This design was run with modified .lib files in place of the original ASAP7 PDK's. Gate delays, capacitances and power were changed (see the excerpt below), so these are not the results of the original ASAP7. The PDK's .lef, .gds and wire RC files are unchanged.

File: src/rtl/spi_master_cfg_if.sv
// spi_master_cfg_if: host-side TX valid/ready and RX strobe bundle for the SPI master
interface spi_master_cfg_if #(
  parameter int DATA_W = 8
);
  logic              tx_valid;
  logic              tx_ready;
  logic [DATA_W-1:0] tx_data;
  logic              tx_last;
  logic              rx_valid;
  logic [DATA_W-1:0] rx_data;
  modport master (output tx_valid, tx_data, tx_last, input tx_ready, rx_valid, rx_data);
  modport slave (input tx_valid, tx_data, tx_last, output tx_ready, rx_valid, rx_data);
endinterface

File: src/rtl/spi_master_cfg.sv
// spi_master_cfg: SPI master with configurable width, CPOL/CPHA, bit order, divider and burst CS hold
module spi_master_cfg #(
  parameter int DATA_W = 8,
  parameter int DIV_W  = 8,
  parameter int NUM_SS = 2,
  parameter int SS_W   = (NUM_SS > 1) ? $clog2(NUM_SS) : 1
) (
  input  logic              clock,
  input  logic              reset,
  input  logic [DIV_W-1:0]  div,
  input  logic              cpol,
  input  logic              cpha,
  input  logic              lsb_first,
  input  logic [SS_W-1:0]   cs_sel,
  spi_master_cfg_if.slave   host,
  output logic              busy,
  output logic              sclk,
  output logic              mosi,
  input  logic              miso,
  output logic [NUM_SS-1:0] ss_n
);
  localparam int EW = $clog2(2 * DATA_W);
  typedef enum logic [2:0] {IDLE, LEAD, SHIFT, TRAIL, HOLD, GAP} state_t;
  state_t state_q, state_d;
  logic [DIV_W-1:0] cnt_q, cnt_d, div_q, div_d;
  logic [EW-1:0] ecnt_q, ecnt_d;
  logic [DATA_W-1:0] tx_sr_q, tx_sr_d, rx_sr_q, rx_sr_d, rx_data_q, rx_data_d, tx_nx, rx_nx;
  logic [SS_W-1:0] cs_q, cs_d;
  logic [NUM_SS-1:0] ss_n_q, ss_n_d;
  logic cpol_q, cpol_d, cpha_q, cpha_d, lsb_q, lsb_d, last_q, last_d;
  logic sclk_q, sclk_d, mosi_q, mosi_d, rx_valid_q, rx_valid_d;
  logic tx_ready_q, tx_ready_d, busy_q, busy_d;
  logic tick, accept, odd, fin, smp, shf;
  always_comb begin
    tick = cnt_q == div_q;
    accept = host.tx_valid & tx_ready_q;
    odd = ~ecnt_q[0];
    fin = ecnt_q == EW'(2 * DATA_W - 1);
    smp = cpha_q ? ~odd : odd;
    shf = cpha_q ? odd & (ecnt_q != '0) : ~odd & ~fin;
    tx_nx = lsb_q ? tx_sr_q >> 1 : tx_sr_q << 1;
    rx_nx = lsb_q ? {miso, rx_sr_q[DATA_W-1:1]} : {rx_sr_q[DATA_W-2:0], miso};
    state_d = state_q;
    cnt_d = tick ? '0 : cnt_q + DIV_W'(1);
    div_d = div_q;
    ecnt_d = ecnt_q;
    tx_sr_d = tx_sr_q;
    rx_sr_d = rx_sr_q;
    rx_data_d = rx_data_q;
    cs_d = cs_q;
    cpol_d = cpol_q;
    cpha_d = cpha_q;
    lsb_d = lsb_q;
    last_d = last_q;
    sclk_d = sclk_q;
    mosi_d = mosi_q;
    rx_valid_d = 1'b0;
    unique case (state_q)
      IDLE: begin
        sclk_d = cpol;
        if (accept) begin
          state_d = LEAD;
          tx_sr_d = host.tx_data;
          last_d = host.tx_last;
          cs_d = cs_sel;
          cpol_d = cpol;
          cpha_d = cpha;
          lsb_d = lsb_first;
          div_d = div;
          mosi_d = lsb_first ? host.tx_data[0] : host.tx_data[DATA_W-1];
        end
      end
      LEAD: if (tick) begin
        state_d = SHIFT;
        ecnt_d = '0;
      end
      SHIFT: if (tick) begin
        sclk_d = ~sclk_q;
        ecnt_d = ecnt_q + EW'(1);
        if (smp) rx_sr_d = rx_nx;
        if (shf) begin
          tx_sr_d = tx_nx;
          mosi_d = lsb_q ? tx_nx[0] : tx_nx[DATA_W-1];
        end
        if (fin) begin
          state_d = TRAIL;
          rx_valid_d = 1'b1;
          rx_data_d = rx_sr_d;
        end
      end
      TRAIL: if (tick) state_d = last_q ? GAP : HOLD;
      HOLD: if (accept) begin
        state_d = SHIFT;
        ecnt_d = '0;
        tx_sr_d = host.tx_data;
        last_d = host.tx_last;
        mosi_d = lsb_q ? host.tx_data[0] : host.tx_data[DATA_W-1];
      end
      GAP: if (tick) state_d = IDLE;
      default: state_d = IDLE;
    endcase
    if (state_d != state_q) cnt_d = '0;
    busy_d = state_d != IDLE;
    tx_ready_d = state_d == IDLE || state_d == HOLD;
    // an out-of-range select runs the frame with every line deasserted
    ss_n_d = (state_d == IDLE || state_d == GAP || 32'(cs_d) >= NUM_SS) ? '1 : ~(NUM_SS'(1) << cs_d);
  end
  always_ff @(posedge clock or negedge reset) begin
    if (!reset) begin
      state_q <= IDLE;
      cnt_q <= '0;
      div_q <= '0;
      ecnt_q <= '0;
      tx_sr_q <= '0;
      rx_sr_q <= '0;
      rx_data_q <= '0;
      cs_q <= '0;
      cpol_q <= 1'b0;
      cpha_q <= 1'b0;
      lsb_q <= 1'b0;
      last_q <= 1'b0;
      sclk_q <= 1'b0;
      mosi_q <= 1'b0;
      rx_valid_q <= 1'b0;
      tx_ready_q <= 1'b1;
      busy_q <= 1'b0;
      ss_n_q <= '1;
    end else begin
      state_q <= state_d;
      cnt_q <= cnt_d;
      div_q <= div_d;
      ecnt_q <= ecnt_d;
      tx_sr_q <= tx_sr_d;
      rx_sr_q <= rx_sr_d;
      rx_data_q <= rx_data_d;
      cs_q <= cs_d;
      cpol_q <= cpol_d;
      cpha_q <= cpha_d;
      lsb_q <= lsb_d;
      last_q <= last_d;
      sclk_q <= sclk_d;
      mosi_q <= mosi_d;
      rx_valid_q <= rx_valid_d;
      tx_ready_q <= tx_ready_d;
      busy_q <= busy_d;
      ss_n_q <= ss_n_d;
    end
  end
  assign host.tx_ready = tx_ready_q;
  assign host.rx_valid = rx_valid_q;
  assign host.rx_data = rx_data_q;
  assign busy = busy_q;
  assign sclk = sclk_q;
  assign mosi = mosi_q;
  assign ss_n = ss_n_q;
endmodule
File: src/flat_wrapper.sv
// flat-port wrapper written by rule: the top's interface ports become plain ports
module spi_master_cfg_flat 
#(
  parameter int DATA_W = 8,
  parameter int DIV_W  = 8,
  parameter int NUM_SS = 2,
  parameter int SS_W   = (NUM_SS > 1) ? $clog2(NUM_SS) : 1
)
  (clock, reset, div, cpol, cpha, lsb_first, cs_sel, busy, sclk, mosi, miso, ss_n, host_tx_valid, host_tx_data, host_tx_last, host_tx_ready, host_rx_valid, host_rx_data);
  spi_master_cfg_if #(.DATA_W(DATA_W)) host_i ();
  input  logic clock;
  input  logic reset;
  input  logic [DIV_W-1:0] div;
  input  logic cpol;
  input  logic cpha;
  input  logic lsb_first;
  input  logic [SS_W-1:0] cs_sel;
  output logic busy;
  output logic sclk;
  output logic mosi;
  input  logic miso;
  output logic [NUM_SS-1:0] ss_n;
  input wire logic [$bits(host_i.tx_valid)-1:0] host_tx_valid;
  input wire logic [$bits(host_i.tx_data)-1:0] host_tx_data;
  input wire logic [$bits(host_i.tx_last)-1:0] host_tx_last;
  output wire logic [$bits(host_i.tx_ready)-1:0] host_tx_ready;
  output wire logic [$bits(host_i.rx_valid)-1:0] host_rx_valid;
  output wire logic [$bits(host_i.rx_data)-1:0] host_rx_data;
  assign host_i.tx_valid = host_tx_valid;
  assign host_i.tx_data = host_tx_data;
  assign host_i.tx_last = host_tx_last;
  assign host_tx_ready = host_i.tx_ready;
  assign host_rx_valid = host_i.rx_valid;
  assign host_rx_data = host_i.rx_data;
  spi_master_cfg #(.DATA_W(DATA_W), .DIV_W(DIV_W), .NUM_SS(NUM_SS), .SS_W(SS_W)) u_core (.clock(clock), .reset(reset), .div(div), .cpol(cpol), .cpha(cpha), .lsb_first(lsb_first), .cs_sel(cs_sel), .host(host_i), .busy(busy), .sclk(sclk), .mosi(mosi), .miso(miso), .ss_n(ss_n));
endmodule
File: config.mk
export PLATFORM = asap7
export DESIGN_NAME = spi_master_cfg_flat
export DESIGN_NICKNAME = d
export VERILOG_FILES = /design/src/rtl/spi_master_cfg_if.sv /design/src/rtl/spi_master_cfg.sv /design/src/flat_wrapper.sv
export SDC_FILE = /design/constraint.sdc
export NUM_CORES = 1
export LEC_CHECK = 0
export ABC_AREA = 1
export BC_NLDM_LIB_FILES = /design/modified/asap7sc7p5t_AO_RVT_FF_nldm_211120.lib /design/modified/asap7sc7p5t_INVBUF_RVT_FF_nldm_220122.lib /design/modified/asap7sc7p5t_OA_RVT_FF_nldm_211120.lib /design/modified/asap7sc7p5t_SIMPLE_RVT_FF_nldm_211120.lib /design/modified/asap7sc7p5t_SEQ_RVT_FF_nldm_220123.lib
export BUFFER_PORTS_ARGS = -buffer_cell BUFx2_ASAP7_75t_R
export CAP_MARGIN = 20
export CORE_AREA = 1 1 11.5 11.7
export CORNER = BC
export CTS_CLUSTER_DIAMETER = 10
export DETAILED_ROUTE_END_ITERATION = 10
export DIE_AREA = 0 0 12.5 12.7
export PLACE_DENSITY = 0.65
export SLEW_MARGIN = 20
export SYNTH_ARGS = -nofsm -noshare
export SYNTH_HDL_FRONTEND = slang
export SYNTH_SLANG_ARGS = --single-unit
export TNS_END_PERCENT = 5
File: constraint.sdc
# times in ps, capacitances in fF
create_clock -name clock -period 370 [get_ports clock]
set_input_delay 74 -clock clock [delete_from_list [all_inputs] [get_ports clock]]
set_output_delay 74 -clock clock [all_outputs]
set_load 5 [all_outputs]
File: asap7_excerpts/config.mk
# From asap7/config.mk (excerpt)
# The design's config.mk overrides what is set with ?=.
export DONT_USE_CELLS          = *x1p*_ASAP7* *xp*_ASAP7*
export DONT_USE_CELLS          += SDF* ICG*
export PLACE_DENSITY ?= 0.60
export MIN_ROUTING_LAYER       ?= M2
export MIN_CLK_ROUTING_LAYER   ?= M4
export MAX_ROUTING_LAYER       ?= M7
File: asap7_excerpts/tech.lef
# From asap7/lef/asap7_tech_1x_201209.lef (excerpt)
LAYER M1
  TYPE ROUTING ;
  DIRECTION VERTICAL ;
  PITCH 0.036 ;
  WIDTH 0.018 ;
END M1
LAYER M2
  TYPE ROUTING ;
  DIRECTION HORIZONTAL ;
  WIDTH 0.018 ;
  PITCH 0.045 0.036 ;
END M2
LAYER M3
  TYPE ROUTING ;
  DIRECTION VERTICAL ;
  PITCH 0.036 ;
  WIDTH 0.018 ;
END M3
LAYER M4
  TYPE ROUTING ;
  DIRECTION HORIZONTAL ;
  PITCH 0.048 ;
  WIDTH 0.024 ;
END M4
LAYER M5
  TYPE ROUTING ;
  DIRECTION VERTICAL ;
  PITCH 0.048 ;
  WIDTH 0.024 ;
END M5
LAYER M6
  TYPE ROUTING ;
  DIRECTION HORIZONTAL ;
  PITCH 0.064 ;
  WIDTH 0.032 ;
END M6
LAYER M7
  TYPE ROUTING ;
  DIRECTION VERTICAL ;
  PITCH 0.064 ;
  WIDTH 0.032 ;
  TYPE ROUTING ;
  DIRECTION VERTICAL ;
END M7
# From asap7/lef/asap7sc7p5t_28_R_1x_220121a.lef (excerpt)
SITE asap7sc7p5t
  CLASS CORE ;
  SIZE 0.054 BY 0.270 ;
END asap7sc7p5t
File: asap7_excerpts/setRC.tcl
# From asap7/setRC.tcl (excerpt)
# Resistance in kohm and capacitance in fF, per um of wire. Final timing uses extracted values instead.
set_layer_rc -layer M2 -resistance 4.62311E-02 -capacitance 1.84542E-01
set_layer_rc -layer M3 -resistance 3.63251E-02 -capacitance 1.53955E-01
set_layer_rc -layer M4 -resistance 2.03083E-02 -capacitance 1.89434E-01
set_layer_rc -layer M5 -resistance 1.93005E-02 -capacitance 1.71593E-01
set_layer_rc -layer M6 -resistance 1.18619E-02 -capacitance 1.76146E-01
set_layer_rc -layer M7 -resistance 1.25311E-02 -capacitance 1.47030E-01
set_wire_rc -signal -resistance 3.23151E-02 -capacitance 1.73323E-01
set_wire_rc -clock -resistance 5.13971E-02 -capacitance 1.44549E-01
File: asap7_excerpts/modified/cells.lib
/* modified .lib (not the original values) */
/* Excerpt of the modified library that the flow read. It holds, for a selection of cell families,
   the type with the most instances after synthesis of the first run. Some cells of the worst setup
   path after layout of the first run are included. Delay tables are given for some arcs of that
   path, cut to the rows and columns near its slews and loads. Further tables are examples, with
   their first few index points only. All files have the units and conditions of the first. Other
   cells, attributes and tables are omitted. */
/* /design/modified/asap7sc7p5t_AO_RVT_FF_nldm_211120.lib (modified) */
library (asap7sc7p5t_AO_RVT_FF_nldm_211120) {
  delay_model : table_lookup;
  capacitive_load_unit (1,ff);
  leakage_power_unit : "1pW";
  time_unit : "1ps";
  voltage_unit : "1V";
  input_threshold_pct_fall : 50;
  input_threshold_pct_rise : 50;
  nom_voltage : 0.77;
  output_threshold_pct_fall : 50;
  output_threshold_pct_rise : 50;
  slew_lower_threshold_pct_fall : 10;
  slew_lower_threshold_pct_rise : 10;
  slew_upper_threshold_pct_fall : 90;
  slew_upper_threshold_pct_rise : 90;
  lu_table_template (delay_template_7x7_x1) {
    variable_1 : input_net_transition;
    variable_2 : total_output_net_capacitance;
  }
  power_lut_template (power_template_7x7_x1) {
    variable_1 : input_transition_time;
    variable_2 : total_output_net_capacitance;
  }
  cell (AO21x1_ASAP7_75t_R) {
    area : 0.08748;
    leakage_power () {
      value : 105.799;
    }
    pin (Y) {
      direction : output;
      function : "(A1 * A2) + (B)";
      timing () {
        related_pin : "A1";
        timing_sense : positive_unate;
        timing_type : combinational;
        cell_rise (delay_template_7x7_x1) {
          index_1 ("5, 10");
          index_2 ("0.72, 1.44, 2.88");
          values ( \
            "20.4271, 24.1955, 30.9452", \
            "21.8816, 25.6561, 32.3969" \
          );
        }
      }
      internal_power () {
        related_pin : "B";
        when : "(!A1 * !A2)";
        rise_power (power_template_7x7_x1) {
          index_1 ("5, 10");
          index_2 ("0.72, 1.44");
          values ( \
            "0.0710009, 0.0743411", \
            "0.0675917, 0.0703403" \
          );
        }
      }
    }
    pin (A1) {
      direction : input;
      capacitance : 0.620008;
    }
    pin (A2) {
      direction : input;
      capacitance : 0.634173;
    }
    pin (B) {
      direction : input;
      capacitance : 0.634463;
    }
  }
}
/* /design/modified/asap7sc7p5t_INVBUF_RVT_FF_nldm_220122.lib (modified) */
library (asap7sc7p5t_INVBUF_RVT_FF_nldm_211120) {
  lu_table_template (delay_template_7x7_x1) {
    variable_1 : input_net_transition;
    variable_2 : total_output_net_capacitance;
  }
  cell (BUFx2_ASAP7_75t_R) {
    area : 0.0729;
    leakage_power () {
      value : 113.072;
    }
    pin (Y) {
      direction : output;
      function : "A";
      timing () {
        related_pin : "A";
        timing_sense : positive_unate;
        timing_type : combinational;
        cell_rise (delay_template_7x7_x1) {
          index_1 ("5, 10");
          index_2 ("1.44, 2.88, 5.76");
          values ( \
            "18.4795, 21.81, 27.7155", \
            "20.7, 24.0219, 29.9311" \
          );
        }
      }
    }
    pin (A) {
      direction : input;
      capacitance : 0.542419;
    }
  }
  cell (INVx1_ASAP7_75t_R) {
    area : 0.04374;
    leakage_power () {
      value : 38.8133;
    }
    pin (Y) {
      direction : output;
      function : "!A";
    }
    pin (A) {
      direction : input;
      capacitance : 0.670042;
    }
  }
  cell (INVx3_ASAP7_75t_R) {
    area : 0.0729;
    pin (Y) {
      direction : output;
      function : "!A";
      timing () {
        related_pin : "A";
        timing_sense : negative_unate;
        timing_type : combinational;
        cell_rise (delay_template_7x7_x1) {
          index_1 ("40, 80, 160");
          index_2 ("2.88, 5.76");
          values ( \
            "14.3069, 19.7114", \
            "19.2106, 26.5144", \
            "26.3204, 35.976" \
          );
        }
      }
    }
    pin (A) {
      direction : input;
      capacitance : 1.92026;
    }
  }
}
/* /design/modified/asap7sc7p5t_OA_RVT_FF_nldm_211120.lib (modified) */
library (asap7sc7p5t_OA_RVT_FF_nldm_211120) {
  lu_table_template (delay_template_7x7_x1) {
    variable_1 : input_net_transition;
    variable_2 : total_output_net_capacitance;
  }
  cell (OAI21x1_ASAP7_75t_R) {
    area : 0.11664;
    leakage_power () {
      value : 90.6589;
    }
    pin (Y) {
      direction : output;
      function : "(!A1 * !A2) + (!B)";
      timing () {
        related_pin : "A1";
        timing_sense : negative_unate;
        timing_type : combinational;
        cell_rise (delay_template_7x7_x1) {
          index_1 ("5, 10, 20");
          index_2 ("0.72, 1.44");
          values ( \
            "10.5975, 13.2607", \
            "12.69, 15.3114", \
            "16.1822, 19.4246" \
          );
        }
      }
    }
    pin (A1) {
      direction : input;
      capacitance : 1.2516;
    }
    pin (A2) {
      direction : input;
      capacitance : 1.08971;
    }
    pin (B) {
      direction : input;
      capacitance : 1.39268;
    }
  }
}
/* /design/modified/asap7sc7p5t_SIMPLE_RVT_FF_nldm_211120.lib (modified) */
library (asap7sc7p5t_SIMPLE_RVT_FF_nldm_250407) {
  lu_table_template (delay_template_7x7) {
    variable_1 : input_net_transition;
    variable_2 : total_output_net_capacitance;
  }
  power_lut_template (power_template_7x7) {
    variable_1 : input_transition_time;
    variable_2 : total_output_net_capacitance;
  }
  cell (AND3x1_ASAP7_75t_R) {
    area : 0.08748;
    cell_leakage_power : 52.8755;
    leakage_power () {
      value : 52.8755;
    }
    pin (Y) {
      direction : output;
      function : "(A * B * C)";
    }
    pin (A) {
      direction : input;
      capacitance : 0.712121;
    }
    pin (B) {
      direction : input;
      capacitance : 0.667567;
    }
    pin (C) {
      direction : input;
      capacitance : 0.703505;
    }
  }
  cell (AND4x2_ASAP7_75t_R) {
    area : 0.11664;
    pin (Y) {
      direction : output;
      function : "(A * B * C * D)";
      timing () {
        related_pin : "C";
        timing_sense : positive_unate;
        timing_type : combinational;
        cell_rise (delay_template_7x7) {
          index_1 ("20, 40, 80");
          index_2 ("5.76, 11.52");
          values ( \
            "39.3781, 48.9878", \
            "42.2583, 51.9047", \
            "46.7856, 56.6085" \
          );
        }
      }
    }
    pin (A) {
      direction : input;
      capacitance : 0.715964;
    }
    pin (B) {
      direction : input;
      capacitance : 0.66887;
    }
    pin (C) {
      direction : input;
      capacitance : 0.66639;
    }
    pin (D) {
      direction : input;
      capacitance : 0.685717;
    }
  }
  cell (NAND2x1_ASAP7_75t_R) {
    area : 0.08748;
    cell_leakage_power : 48.9253;
    leakage_power () {
      value : 48.9253;
    }
    pin (Y) {
      direction : output;
      function : "(!A) + (!B)";
      timing () {
        related_pin : "A";
        timing_sense : negative_unate;
        timing_type : combinational;
        cell_rise (delay_template_7x7) {
          index_1 ("5, 10");
          index_2 ("0.72, 1.44");
          values ( \
            "15.2772, 19.2217", \
            "18.5061, 22.4742" \
          );
        }
      }
    }
    pin (A) {
      direction : input;
      capacitance : 1.42425;
    }
    pin (B) {
      direction : input;
      capacitance : 1.42633;
    }
  }
  cell (NOR2x1_ASAP7_75t_R) {
    area : 0.08748;
    cell_leakage_power : 41.2856;
    leakage_power () {
      value : 41.2856;
    }
    pin (Y) {
      direction : output;
      function : "(!A * !B)";
      internal_power () {
        related_pin : "B";
        rise_power (power_template_7x7) {
          index_1 ("5, 10");
          index_2 ("0.72, 1.44");
          values ( \
            "0.524499, 0.536621", \
            "0.511023, 0.521075" \
          );
        }
      }
    }
    pin (A) {
      direction : input;
      capacitance : 1.15481;
    }
    pin (B) {
      direction : input;
      capacitance : 1.17044;
    }
  }
  cell (NOR2x2_ASAP7_75t_R) {
    area : 0.1458;
    pin (Y) {
      direction : output;
      function : "(!A * !B)";
      timing () {
        related_pin : "A";
        timing_sense : negative_unate;
        timing_type : combinational;
        cell_fall (delay_template_7x7) {
          index_1 ("10, 20, 40");
          index_2 ("1.44, 2.88, 5.76");
          values ( \
            "15.5419, 18.8867, 25.2947", \
            "19.7167, 23.9568, 31.0737", \
            "25.3506, 30.9276, 40.162" \
          );
        }
      }
    }
    pin (A) {
      direction : input;
      capacitance : 2.23481;
    }
    pin (B) {
      direction : input;
      capacitance : 2.36017;
    }
  }
  cell (TIEHIx1_ASAP7_75t_R) {
    area : 0.04374;
    cell_leakage_power : 1.107;
    leakage_power () {
      value : 1.107;
    }
    pin (H) {
      direction : output;
      function : "1";
    }
  }
  cell (XNOR2x2_ASAP7_75t_R) {
    area : 0.16038;
    cell_leakage_power : 177.52;
    leakage_power () {
      value : 177.52;
    }
    pin (Y) {
      direction : output;
      function : "(A * B) + (!A * !B)";
    }
    pin (A) {
      direction : input;
      capacitance : 1.04977;
    }
    pin (B) {
      direction : input;
      capacitance : 0.98391;
    }
  }
  cell (XOR2x2_ASAP7_75t_R) {
    area : 0.16038;
    pin (Y) {
      direction : output;
      function : "(A * !B) + (!A * B)";
      timing () {
        related_pin : "A";
        timing_sense : non_unate;
        timing_type : combinational;
        cell_rise (delay_template_7x7) {
          index_1 ("5, 10");
          index_2 ("5.76, 11.52");
          values ( \
            "34.2376, 43.2529", \
            "35.9111, 44.927" \
          );
        }
      }
    }
    pin (A) {
      direction : input;
      capacitance : 0.965951;
    }
    pin (B) {
      direction : input;
      capacitance : 1.04929;
    }
  }
}
/* /design/modified/asap7sc7p5t_SEQ_RVT_FF_nldm_220123.lib (modified) */
library (asap7sc7p5t_SEQ_RVT_FF_nldm_220123) {
  lu_table_template (delay_template_7x7) {
    variable_1 : input_net_transition;
    variable_2 : total_output_net_capacitance;
  }
  power_lut_template (passive_power_template_7x1) {
    variable_1 : input_transition_time;
  }
  cell (DFFASRHQNx1_ASAP7_75t_R) {
    area : 0.37908;
    leakage_power () {
      value : 162.07;
    }
    pin (QN) {
      direction : output;
      function : "IQN";
      timing () {
        related_pin : "CLK";
        timing_sense : non_unate;
        timing_type : rising_edge;
        cell_fall (delay_template_7x7) {
          index_1 ("20, 40");
          index_2 ("2.88, 5.76, 11.52");
          values ( \
            "62.3409, 74.0906, 93.0403", \
            "67.3888, 79.148, 98.1092" \
          );
        }
      }
    }
    pin (CLK) {
      direction : input;
      capacitance : 0.523278;
      internal_power () {
        when : "(!D * !RESETN * !SETN * !QN)";
        rise_power (passive_power_template_7x1) {
          index_1 ("5, 10, 20");
          values ( \
            "0.170595, 0.168127, 0.165736" \
          );
        }
      }
    }
    pin (D) {
      direction : input;
      capacitance : 0.648366;
    }
    pin (RESETN) {
      direction : input;
      capacitance : 0.835025;
    }
    pin (SETN) {
      direction : input;
      capacitance : 1.21104;
    }
    ff (IQN,IQNN) {
      clear : "!SETN";
      clocked_on : "CLK";
      next_state : "!D";
      preset : "!RESETN";
    }
  }
}
(results with the modified .lib)
# Cells and area after synthesis of the first run, for the excerpt's cell types
synth_cell_usage:
  columns: ["lib_cell", "count", "total_area_um2"]
  rows:
  - ["INVx1", 60, 2.624]
  - ["DFFASRHQNx1", 58, 21.987]
  - ["AO21x1", 54, 4.724]
  - ["NOR2x1", 38, 3.324]
  - ["AND3x1", 26, 2.274]
  - ["NAND2x1", 15, 1.312]
  - ["OAI21x1", 12, 1.400]
  - ["XNOR2x2", 10, 1.604]
  - ["XOR2x2", 5, 0.802]
  - ["BUFx2", 5, 0.364]
  - ["INVx3", 2, 0.146]
  - ["NOR2x2", 1, 0.146]
  - ["AND4x2", 1, 0.117]
  - ["TIEHIx1", 1, 0.044]
  - ["other types (16)", 72, 8.004]
  - ["total", 360, 48.872]

# Cell delays on the worst setup path of the routed design of the first run
# With extracted wires. A load is pins plus wire; the timer also models wire resistance, so a delay can differ from the table's value at that load.
layout_launch:
  path_type: "register to register"
  launch_clk_at_ps: 66.2
layout_arcs:
  columns: ["lib_cell", "arc", "edges", "wire_delay_in_ps", "input_slew_ps", "fanout", "load_cap_fF", "arc_delay_ps", "t_out_ps"]
  rows:
  - ["DFFASRHQNx1", "CLK->QN", "rise->fall", 0.0, 33.2, 6, 6.04, 77.9, 144.1]
  - ["INVx3", "A->Y", "fall->rise", 0.9, 52.7, 6, 5.26, 20.4, 165.4]
  - ["AND3x1", "A->Y", "rise->rise", 0.6, 26.6, 4, 4.81, 35.7, 201.6]
  - ["AND4x2", "C->Y", "rise->rise", 0.2, 36.6, 3, 6.55, 42.8, 244.7]
  - ["NOR2x2", "A->Y", "rise->fall", 0.7, 30.4, 4, 2.92, 27.6, 273.0]
  - ["AND2x2", "A->Y", "fall->fall", 0.2, 30.1, 2, 1.76, 24.5, 297.7]
  - ["XOR2x2", "A->Y", "fall->rise", 0.1, 9.3, 8, 7.15, 37.3, 335.1]
  - ["AND3x2", "A->Y", "rise->rise", 1.5, 30.4, 1, 1.01, 27.0, 363.6]
layout_capture:
  t_arrival_ps: 363.7
  required_time_ps: 419.3
  path_slack_ps: 55.5

(results with the modified .lib)
==> reports/qor.txt, run 1 <==
CTS Sinks -> 58
root buf cell -> BUFx2
Reg clk slew, reported paths -> 33 ps
post-route non-filler standard cell count -> 544
Final HPWL DP -> 613 µm
Resize count post-CTS -> 0
DRC -> 0
NumNets Final -> 486
Util after Layout -> 51.9%
H-Tree Depth -> 3
vias in the first global route -> 3226
first-pass GRT wire length -> 1390 µm
worst-skew pair later-pin latency -> 67 ps
Layout Skew -> 5.75 ps
Max Buffers Root-to-Sink -> 2
Placed Area -> 55.7 µm²
vias per cell -> 5.90
crit path DAT -> 364 ps
Avg Cell Area, Syn -> 0.136 µm²
Final period util -> 85.0%
Slew headroom -> 51.1%
# Max-Cap Violations -> 0
register area -> 22.0 µm²
Hold Violations, Final -> 0
Tmin final -> 314 ps
leakage power figure -> 29.5 nW
grt total ovfl -> 0
hold buffer count at cts -> 0
IO Port Bufs -> 39
total power -> 0.813 mW
Design Area, Final -> 57.0 µm²
antenna viol nets, final -> 0
# IOs -> 40
routability cong. -> 0.534
critical path capture point type -> flip-flop
Peak Freq -> 3180 MHz
multi-input logic area -> 22.5 µm²
drt initial violations -> 74
largest net degree at the start of global routing -> 31
CTS tree -> done
CP Launch Type -> flip-flop
worst vdd rail ir drop -> 4.60 mV
status -> completed
most common cell after layout, fill and taps aside -> INVx1
diodes inserted -> 0
post-synth cell types -> 30
final setup violation count -> 0
first drt pass iteration count -> 3
TritonCTS Buffers -> 9
DR vias -> 3208
Synth warnings -> 1
Slew @ Worst Pin -> 157 ps
final setup TNS -> 0 ps
Total GRT Usage -> 6.74%
cell area after synthesis -> 48.9 µm²
post-CTS setup buffer count -> 0
Detailed Route WL -> 807 µm
M4 wire length -> 48 µm
Synth Register Bits -> 58
FP Rows -> 39
cell count after placement -> 528
HP Class -> primary input to asynchronous set/reset pin
wire length on M3 -> 399 µm
starting density of the core -> 44.5%
Setup Crit Path Kind -> flip-flop to flip-flop
Cell Pwr Density -> 14300 nW/µm²
DIE WIDTH -> 12.5 µm
DR top layer -> M5
total die area -> 159 µm²
wl on M2 -> 319 µm
RSZ-0062 raised after global routing -> false
Reg2Reg Setup Slack -> 56 ps
Worst Path Max Fanout -> 8
synth-to-layout area growth -> 16.6%
part of the Yosys area used for sequential elements -> 45.0%
Cells after Synth -> 360
commonest cells after routing, fill and taps aside -> INVx1, DFFASRHQNx1, TIEHIx1
share of cells above drive strength 1 -> 28.1%
die height -> 12.7 µm
DR WL/cell -> 1.48 µm
Required @ worst endpoint -> 419 ps
Max Slew Vio Count -> 0
Fillers -> 623
core area -> 110 µm²
flip-flops by register name (all words and copies together), names as in the netlist:
| name | flops |
|---|---|
| u_core.cnt_q | 8 |
| u_core.div_q | 8 |
| u_core.host.rx_data | 8 |
| u_core.rx_sr_q | 8 |
| u_core.tx_sr_q | 8 |
| u_core.ecnt_q | 4 |
| u_core.state_q | 3 |
| u_core.ss_n | 2 |
| u_core.busy | 1 |
| u_core.cpha_q | 1 |
| u_core.cs_q | 1 |
| u_core.host.rx_valid | 1 |
| u_core.host.tx_ready | 1 |
| u_core.last_q | 1 |
| u_core.lsb_q | 1 |
| u_core.mosi | 1 |
| u_core.sclk | 1 |
critical path, stage by stage (launching register included):
cell	delay, ps
DFFASRHQNx1	78
INVx3	20
AND3x1	36
AND4x2	43
NOR2x2	28
AND2x2	25
XOR2x2	37
AND3x2	27
synthesized netlist by cell type:
cell type    count  area (µm²)
INVx1           60        2.62
INVx2            3       0.175
AND3x2           8       0.816
AO21x1          54        4.72
AND4x1           1       0.102
AO221x1          2       0.292
BUFx6f           3       0.437
DFFASRHQNx1     58        22.0
AND2x4           2       0.292
OAI22x1          3       0.437
OA21x2          12        1.22
BUFx4f           1       0.117
BUFx12f          1       0.262
AOI21x1          4       0.467
XOR2x2           5       0.802
AOI221x1         4       0.816
AND3x4           1       0.204
INVx4            1      0.0875
INVx3            2       0.146
XNOR2x2         10        1.60
TIEHIx1          1      0.0437
OAI21x1         12        1.40
BUFx2            5       0.365
NOR2x1          38        3.32
NAND2x1         15        1.31
NOR2x2           1       0.146
AND3x1          26        2.27
AND4x2           1       0.117
AND2x2          25        2.19
BUFx3            1      0.0875
report_power, final:
part | internal [mW] | switching, mW | total, mW
registers | 0.154 | 0.0685 | 0.223
logic | 0.166 | 0.300 | 0.466
clock network | 0.0323 | 0.0912 | 0.124
total | 0.353 | 0.460 | 0.813
cells by family after synthesis:
kind of cell	count (synthesis)	synth area share, %
XOR/XNOR	15	4.92
buffers and inverters	77	8.80
flip-flops	58	45.0
AO/OA/AOI/OAI	91	19.2
other	1	0.0895
AND/OR/NAND/NOR	118	22.0
layer usage:
metal,GRT usage [%],vias to the layer above
M7,0,-
M5,3.37,0
M2,14.5,1759
M1,-,1294
M3,13.5,118
M4,1.77,37
M6,0,0
cell type report:
| cell class | count | share of cell area [%] |
|---|---|---|
| Multi-Input combinational cell | 224 | 39.5 |
| Sequential cell | 58 | 38.6 |
| Timing Repair Buffer | 44 | 5.86 |
| Inverter | 66 | 5.32 |
| Tie cell | 58 | 4.45 |
| Tap cell | 78 | 3.99 |
| Clock buffer | 12 | 1.76 |
| Clock inverter | 4 | 0.512 |
final timing paths:
kind	from	cells after the start	to
max	u_core.state_q[1]	7	u_core.cnt_q[0]
min in group clock	div[4]	2	u_core.div_q[4]
min reg2reg	u_core.mosi	1	u_core.mosi
min	reset	1	u_core.busy
max reg2reg	u_core.state_q[1]	7	u_core.cnt_q[0]
max in group asynchronous	reset	2	u_core.div_q[2]
per-stage QoR:
step / hold WS (ps) / setup slack (ps)
2_1_floorplan: 42.5 / 78.3
3_3_place_gp: 48.0 / 66.6
3_5_place_dp: 48.9 / 64.7
4_1_cts: 21.7 / 55.8
5_1_grt: 17.4 / 45.7
6_report: 24.3 / 55.5
(Power assumes the default switching activity.)
==> inputs of run 2 (changes only) <==
--- a/config.mk
+++ b/config.mk
@@ -14,7 +14,7 @@
 export CTS_CLUSTER_DIAMETER = 10
 export DETAILED_ROUTE_END_ITERATION = 10
 export DIE_AREA = 0 0 12.5 12.7
-export PLACE_DENSITY = 0.65
+export PLACE_DENSITY = 0.68
 export SLEW_MARGIN = 20
 export SYNTH_ARGS = -nofsm -noshare
 export SYNTH_HDL_FRONTEND = slang
==> constraint.sdc (replaced) <==
# times in ps, capacitances in fF
create_clock -name clock -period 285 [get_ports clock]
set_input_delay 57 -clock clock [delete_from_list [all_inputs] [get_ports clock]]
set_output_delay 57 -clock clock [all_outputs]
set_load 5 [all_outputs]
(results with the modified .lib)
==> reports/qor.txt, run 2 (synthesis results as in run 1) <==
synth-to-layout area growth -> 22.8%
Worst Path Max Fanout -> 8 (unchanged)
DRC -> 0 (unchanged)
vias per cell -> 5.89 (-0.20%)
Flop pwr share -> 24.7% (-2.7 points)
grt total ovfl -> 0 (unchanged)
Setup Crit Path Kind -> flip-flop to flip-flop
reg2reg start -> u_core.div_q[4]
hold buffer count at cts -> 0 (unchanged)
Detailed Route WL -> 826 µm (+2.4%)
most common cell after layout, fill and taps aside -> INVx1
Max Slew Vio Count -> 0 (unchanged)
commonest cells after routing, fill and taps aside -> INVx1, DFFASRHQNx1, TIEHIx1
H-Tree Depth -> 3 (unchanged)
RSZ-0062 raised after global routing -> true
CTS tree -> done
DIE WIDTH -> 12.5 µm (unchanged)
Net Sw Power -> 0.608 mW (+32%)
drt initial violations -> 101 (+36%)
Reg2Reg Setup Slack -> 0.4 ps (-55 ps)
total power -> 1.11 mW (+37%)
final setup violation count -> 0 (unchanged)
Slew @ Worst Pin -> 133 ps (-23.1 ps)
starting density of the core -> 44.5% (unchanged)
Total GRT Usage -> 6.76% (+0.022 points)
crit path DAT -> 333 ps (-31 ps)
Layout Skew -> 5.23 ps (-0.516 ps)
IO Port Bufs -> 39 (unchanged)
CP Launch Type -> flip-flop
Required @ worst endpoint -> 333 ps (-86 ps)
NumNets Final -> 520 (+7.0%)
DR vias -> 3384 (+5.5%)
worst vdd rail ir drop -> 5.95 mV (+29%)
Final HPWL DP -> 631 µm (+3.0%)
Worst R2R End -> u_core.cnt_q[2]
status -> completed
r2r worst-path depth -> 9 (+2)
Worst path max stage delay -> 59 ps (-19 ps)
Tmin final -> 285 ps (-29.8 ps)
TritonCTS Buffers -> 9 (unchanged)
core area -> 110 µm² (unchanged)
# IOs -> 40 (unchanged)
Sw Ratio -> 54.8% (-1.8 points)
Slew headroom -> 58.3% (+7.2 points)
Hold Violations, Final -> 0 (unchanged)
root buf cell -> BUFx2
combinational group share of total power -> 62.7% (+5.3 points)
vias in the first global route -> 3120 (-3.3%)
largest net degree at the start of global routing -> 26 (-16%)
die height -> 12.7 µm (unchanged)
worst-skew pair later-pin latency -> 65 ps (-2 ps)
HP Class -> primary input to asynchronous set/reset pin
critical path capture point type -> flip-flop
antenna viol nets, final -> 0 (unchanged)
Cell Pwr Density -> 18500 nW/µm² (+30%)
leakage power figure -> 34.1 nW (+15%)
# Max-Cap Violations -> 0 (unchanged)
CP cell instances -> XNOR2x2 -> AND2x2 -> AND2x4 -> AND2x4 -> OAI21x1 -> NOR2x2 -> AND2x2 -> XOR2x2 -> AND3x2
diodes inserted -> 0 (unchanged)
first-pass GRT wire length -> 1400 µm (+0.65%)
DR WL/cell -> 1.44 µm (-3.2%)
P_int -> 0.502 mW (+42%)
total die area -> 159 µm² (unchanged)
Reg clk slew, reported paths -> 31 ps (-3 ps)
routability cong. -> 0.532 (-0.36%)
share of cells above drive strength 1 -> 33.2% (+5.1 points)
first drt pass iteration count -> 3 (unchanged)
clock share of power -> 12.6% (-2.6 points)
Final period util -> 99.9% (+15 points)
Peak Freq -> 3510 MHz (+10%)
CTS Sinks -> 58 (unchanged)
FP Rows -> 39 (unchanged)
Max Buffers Root-to-Sink -> 2 (unchanged)
slowest cell on the critical path -> DFFASRHQNx1
final setup TNS -> 0 ps (unchanged)
## run 2: worst max path at each step
stage / startpoint / end
global placement: u_core.cnt_q[0] / u_core.cnt_q[0]
floorplan: u_core.cnt_q[0] / u_core.cnt_q[0]
global route: u_core.div_q[7] / u_core.cnt_q[2]
finish: u_core.div_q[4] / u_core.cnt_q[2]
detailed placement: u_core.cnt_q[0] / u_core.cnt_q[6]
CTS: u_core.div_q[7] / u_core.cnt_q[0]
## run 2: power groups by stage
stage | clock network (mW) | registers (mW) | logic, mW
6_report | 0.140 | 0.274 | 0.696
4_1_cts | 0.144 | 0.274 | 0.682
5_1_grt | 0.153 | 0.282 | 0.736
2_1_floorplan | 0 | 0.283 | 0.538
3_3_place_gp | 0 | 0.276 | 0.673
3_5_place_dp | 0 | 0.278 | 0.678
## run 2: layer usage
layer	vias up	global-route usage [%]	routed length (µm)	part of all wire, %
M1	1359	-	-	-
M2	1845	16.0	326	39
M3	146	12.6	401	49
M4	34	2.51	66	8.0
M5	0	2.42	32	3.9
M6	0	0	0	0
M7	-	0	0	0
## run 2: per-stage QoR
| step | utilization, % | cells | hold slack (ps) | setup WS, ps | area, µm² |
|---|---|---|---|---|---|
| floorplan | - | 417 | 25.5 | -2.78 | 51.4 |
| global placement | 53.0 | 555 | 47.9 | 5.93 | 58.1 |
| detailed placement | 53.0 | 555 | 49.0 | 3.42 | 58.1 |
| CTS | 54.0 | 568 | 8.96 | 0.909 | 59.2 |
| global route | 54.7 | 575 | 4.56 | -5.40 | 60.0 |
| finish | 54.7 | 575 | 10.0 | 0.368 | 60.0 |
## run 2: critical path: cells and delay by family, from the launching register on
kind            cells  cell delay [ps]
simple gates        6              118
xor+xnor            2               69
flops               1               59
compound gates      1               19
## run 2: final cells by class
type                    instances  area, µm²
flip-flops and latches         58       22.0
well taps                      78       2.27
clock buffers                  13       1.04
tie cells                      58       2.54
multi-input cells             224       22.8
repair buffers                 78       6.37
inverters                      66       3.05
fillers                       590       49.7
## run 2: repair_timing
item | in CTS | in global routing
setup buffers | 0 | 7
resized for setup | 1 | 4
pin swaps | 2 | 4
setup endpoints to repair | 10 | 13
==> inputs of run 3 (changes only) <==
--- a/config.mk
+++ b/config.mk
@@ -9,12 +9,12 @@
 export BC_NLDM_LIB_FILES = /design/modified/asap7sc7p5t_AO_RVT_FF_nldm_211120.lib /design/modified/asap7sc7p5t_INVBUF_RVT_FF_nldm_220122.lib /design/modified/asap7sc7p5t_OA_RVT_FF_nldm_211120.lib /design/modified/asap7sc7p5t_SIMPLE_RVT_FF_nldm_211120.lib /design/modified/asap7sc7p5t_SEQ_RVT_FF_nldm_220123.lib
 export BUFFER_PORTS_ARGS = -buffer_cell BUFx2_ASAP7_75t_R
 export CAP_MARGIN = 20
-export CORE_AREA = 1 1 11.5 11.7
+export CORE_AREA = 1 1 11.2 10.4
 export CORNER = BC
 export CTS_CLUSTER_DIAMETER = 10
 export DETAILED_ROUTE_END_ITERATION = 10
-export DIE_AREA = 0 0 12.5 12.7
-export PLACE_DENSITY = 0.68
+export DIE_AREA = 0 0 12.2 11.4
+export PLACE_DENSITY = 0.77
 export SLEW_MARGIN = 20
 export SYNTH_ARGS = -nofsm -noshare
 export SYNTH_HDL_FRONTEND = slang
(results with the modified .lib)
==> reports/qor.txt, run 3 (synthesis results as in run 1) <==
r2r worst-path depth -> 9 (unchanged)
most common cell after layout, fill and taps aside -> INVx1
Fillers -> 511 (-13%)
CP cell instances -> XNOR2x2 -> AND2x2 -> AND2x4 -> AND2x4 -> OAI21x1 -> NOR2x2 -> AND2x2 -> XOR2x2 -> AND3x2
critical path capture point type -> flip-flop
Reg2Reg Setup Slack -> -0.7 ps (about the same)
grt total ovfl -> 0 (unchanged)
Final HPWL DP -> 604 µm (-4.3%)
WP buf/inv -> 0 (unchanged)
slowest cell on the critical path -> DFFASRHQNx1
Net Sw Power -> 0.607 mW (-0.24%)
Peak Freq -> 3500 MHz (-0.36%)
worst-skew pair later-pin latency -> 64 ps (about the same)
CP Depth -> 9 (unchanged)
final setup TNS -> -1.55 ps (-1.55 ps)
Worst path max stage delay -> 60 ps (about the same)
IO Port Bufs -> 39 (unchanged)
RSZ-0062 raised after global routing -> true
Required @ worst endpoint -> 334 ps (about the same)
Reg clk slew, reported paths -> 32 ps (about the same)
combinational group share of total power -> 61.3% (-1.4 points)
Total GRT Usage -> 7.31% (+0.55 points)
wl on M2 -> 305 µm (-6.4%)
post-route non-filler standard cell count -> 562 (-2.3%)
die height -> 11.4 µm (-10%)
total die area -> 139 µm² (-12%)
Max Slew Vio Count -> 0 (unchanged)
# Max-Cap Violations -> 0 (unchanged)
final worst slack -> -0.656 ps (-1.02 ps)
P_int -> 0.499 mW (-0.55%)
Final period util -> 100% (+0.36 points)
Hold Crit Depth -> 2
FP Rows -> 34 (-13%)
root buf cell -> BUFx2
largest delay contributor family on the critical path -> simple AND/OR/NAND/NOR gates
crit path DAT -> 334 ps (about the same)
Cell Pwr Density -> 18600 nW/µm² (+0.79%)
register area -> 22.0 µm² (unchanged)
routability cong. -> 0.552 (+3.8%)
HP Class -> primary input to flip-flop
drt initial violations -> 60 (-41%)
cell count after placement -> 544 (-2.0%)
multi-input logic area -> 22.6 µm² (-0.77%)
clock share of power -> 13.8% (+1.2 points)
antenna viol nets, final -> 0 (unchanged)
DR vias -> 3334 (-1.5%)
NumNets Final -> 514 (-1.2%)
TritonCTS Buffers -> 9 (unchanged)
DR WL/cell -> 1.43 µm (-0.41%)
CTS tree -> done
Tmin final -> 286 ps (+1.02 ps)
Worst Path Max Fanout -> 8 (unchanged)
starting density of the core -> 52.4% (+7.9 points)
wire length on M3 -> 402 µm (+0.25%)
Slew @ Worst Pin -> 114 ps (-19.5 ps)
Util after Layout -> 63.7% (+9.0 points)
Max Buffers Root-to-Sink -> 2 (unchanged)
# IOs -> 40 (unchanged)
first drt pass iteration count -> 4 (+1)
total power -> 1.11 mW (-0.38%)
first-pass GRT wire length -> 1360 µm (-2.4%)
Flop pwr share -> 24.9% (+0.2 points)
failing checks -> negative setup slack
Fin Hold WS -> 11.8 ps (+1.79 ps)
Slew headroom -> 64.4% (+6.1 points)
diodes inserted -> 0 (unchanged)
CTS Sinks -> 58 (unchanged)
DIE WIDTH -> 12.2 µm (-2.4%)
M4 wire length -> 65 µm (-1.5%)
DRC -> 0 (unchanged)
Sw Ratio -> 54.9% (+0.077 points)
vias per cell -> 5.93 (+0.80%)
Detailed Route WL -> 804 µm (-2.7%)
worst vdd rail ir drop -> 6.40 mV (+7.6%)
hold buffer count at cts -> 0 (unchanged)
synth-to-layout area growth -> 21.4%
core area -> 93.2 µm² (-15%)
Placed Area -> 57.8 µm² (-0.55%)
Hold Violations, Final -> 0 (unchanged)
Layout Skew -> 5.09 ps (-0.142 ps)
pre-CTS WS -> 4.02 ps (+0.598 ps)
share of cells above drive strength 1 -> 32.4% (-0.81 points)
Setup Crit Path Kind -> flip-flop to flip-flop
status -> finished with violations
H-Tree Depth -> 3 (unchanged)
leakage power figure -> 33.5 nW (-1.6%)
largest net degree at the start of global routing -> 59 (+130%)
vias in the first global route -> 3235 (+3.7%)
commonest cells after routing, fill and taps aside -> INVx1, DFFASRHQNx1, TIEHIx1
Design Area, Final -> 59.3 µm² (-1.2%)
final setup violation count -> 4 (+4)
CP Launch Type -> flip-flop
## run 3: cell type report
cell class	count	area share (%)
Tie cell	58	4.28
Multi-Input combinational cell	224	38.1
Clock buffer	14	1.94
Clock inverter	2	0.197
Timing Repair Buffer	72	9.95
Inverter	66	5.14
Sequential cell	58	37.1
Tap cell	68	3.34
## run 3: worst paths after layout
check                                  start           endpoint
hold / removal                  host_tx_last      u_core.last_q
setup reg to reg             u_core.div_q[6]    u_core.cnt_q[5]
hold reg to reg            u_core.tx_sr_q[0]  u_core.tx_sr_q[0]
max in group asynchronous              reset     u_core.ss_n[0]
setup / recovery             u_core.div_q[6]    u_core.cnt_q[5]
min in group asynchronous              reset  u_core.state_q[2]
## run 3: power by group through the flow
stage / combinational, mW / sequential (mW) / clock [mW]
6_report: 0.678 / 0.276 / 0.153
5_1_grt: 0.712 / 0.283 / 0.168
4_1_cts: 0.673 / 0.276 / 0.156
3_5_place_dp: 0.670 / 0.280 / 0
3_3_place_gp: 0.662 / 0.278 / 0
2_1_floorplan: 0.538 / 0.283 / 0
## run 3: timing repair
action	CTS	global route
setup buffers	0	2
pin swaps	2	10
gates resized for setup	1	1
setup endpoints to repair	10	10
## run 3: layer usage
layer,global-route usage [%],share of wire [%],vias to the layer above
M1,-,-,1350
M2,16.6,38,1790
M3,14.3,50,162
M4,2.20,8.1,32
M5,2.90,3.9,0
M6,0,0,0
M7,0,0,-
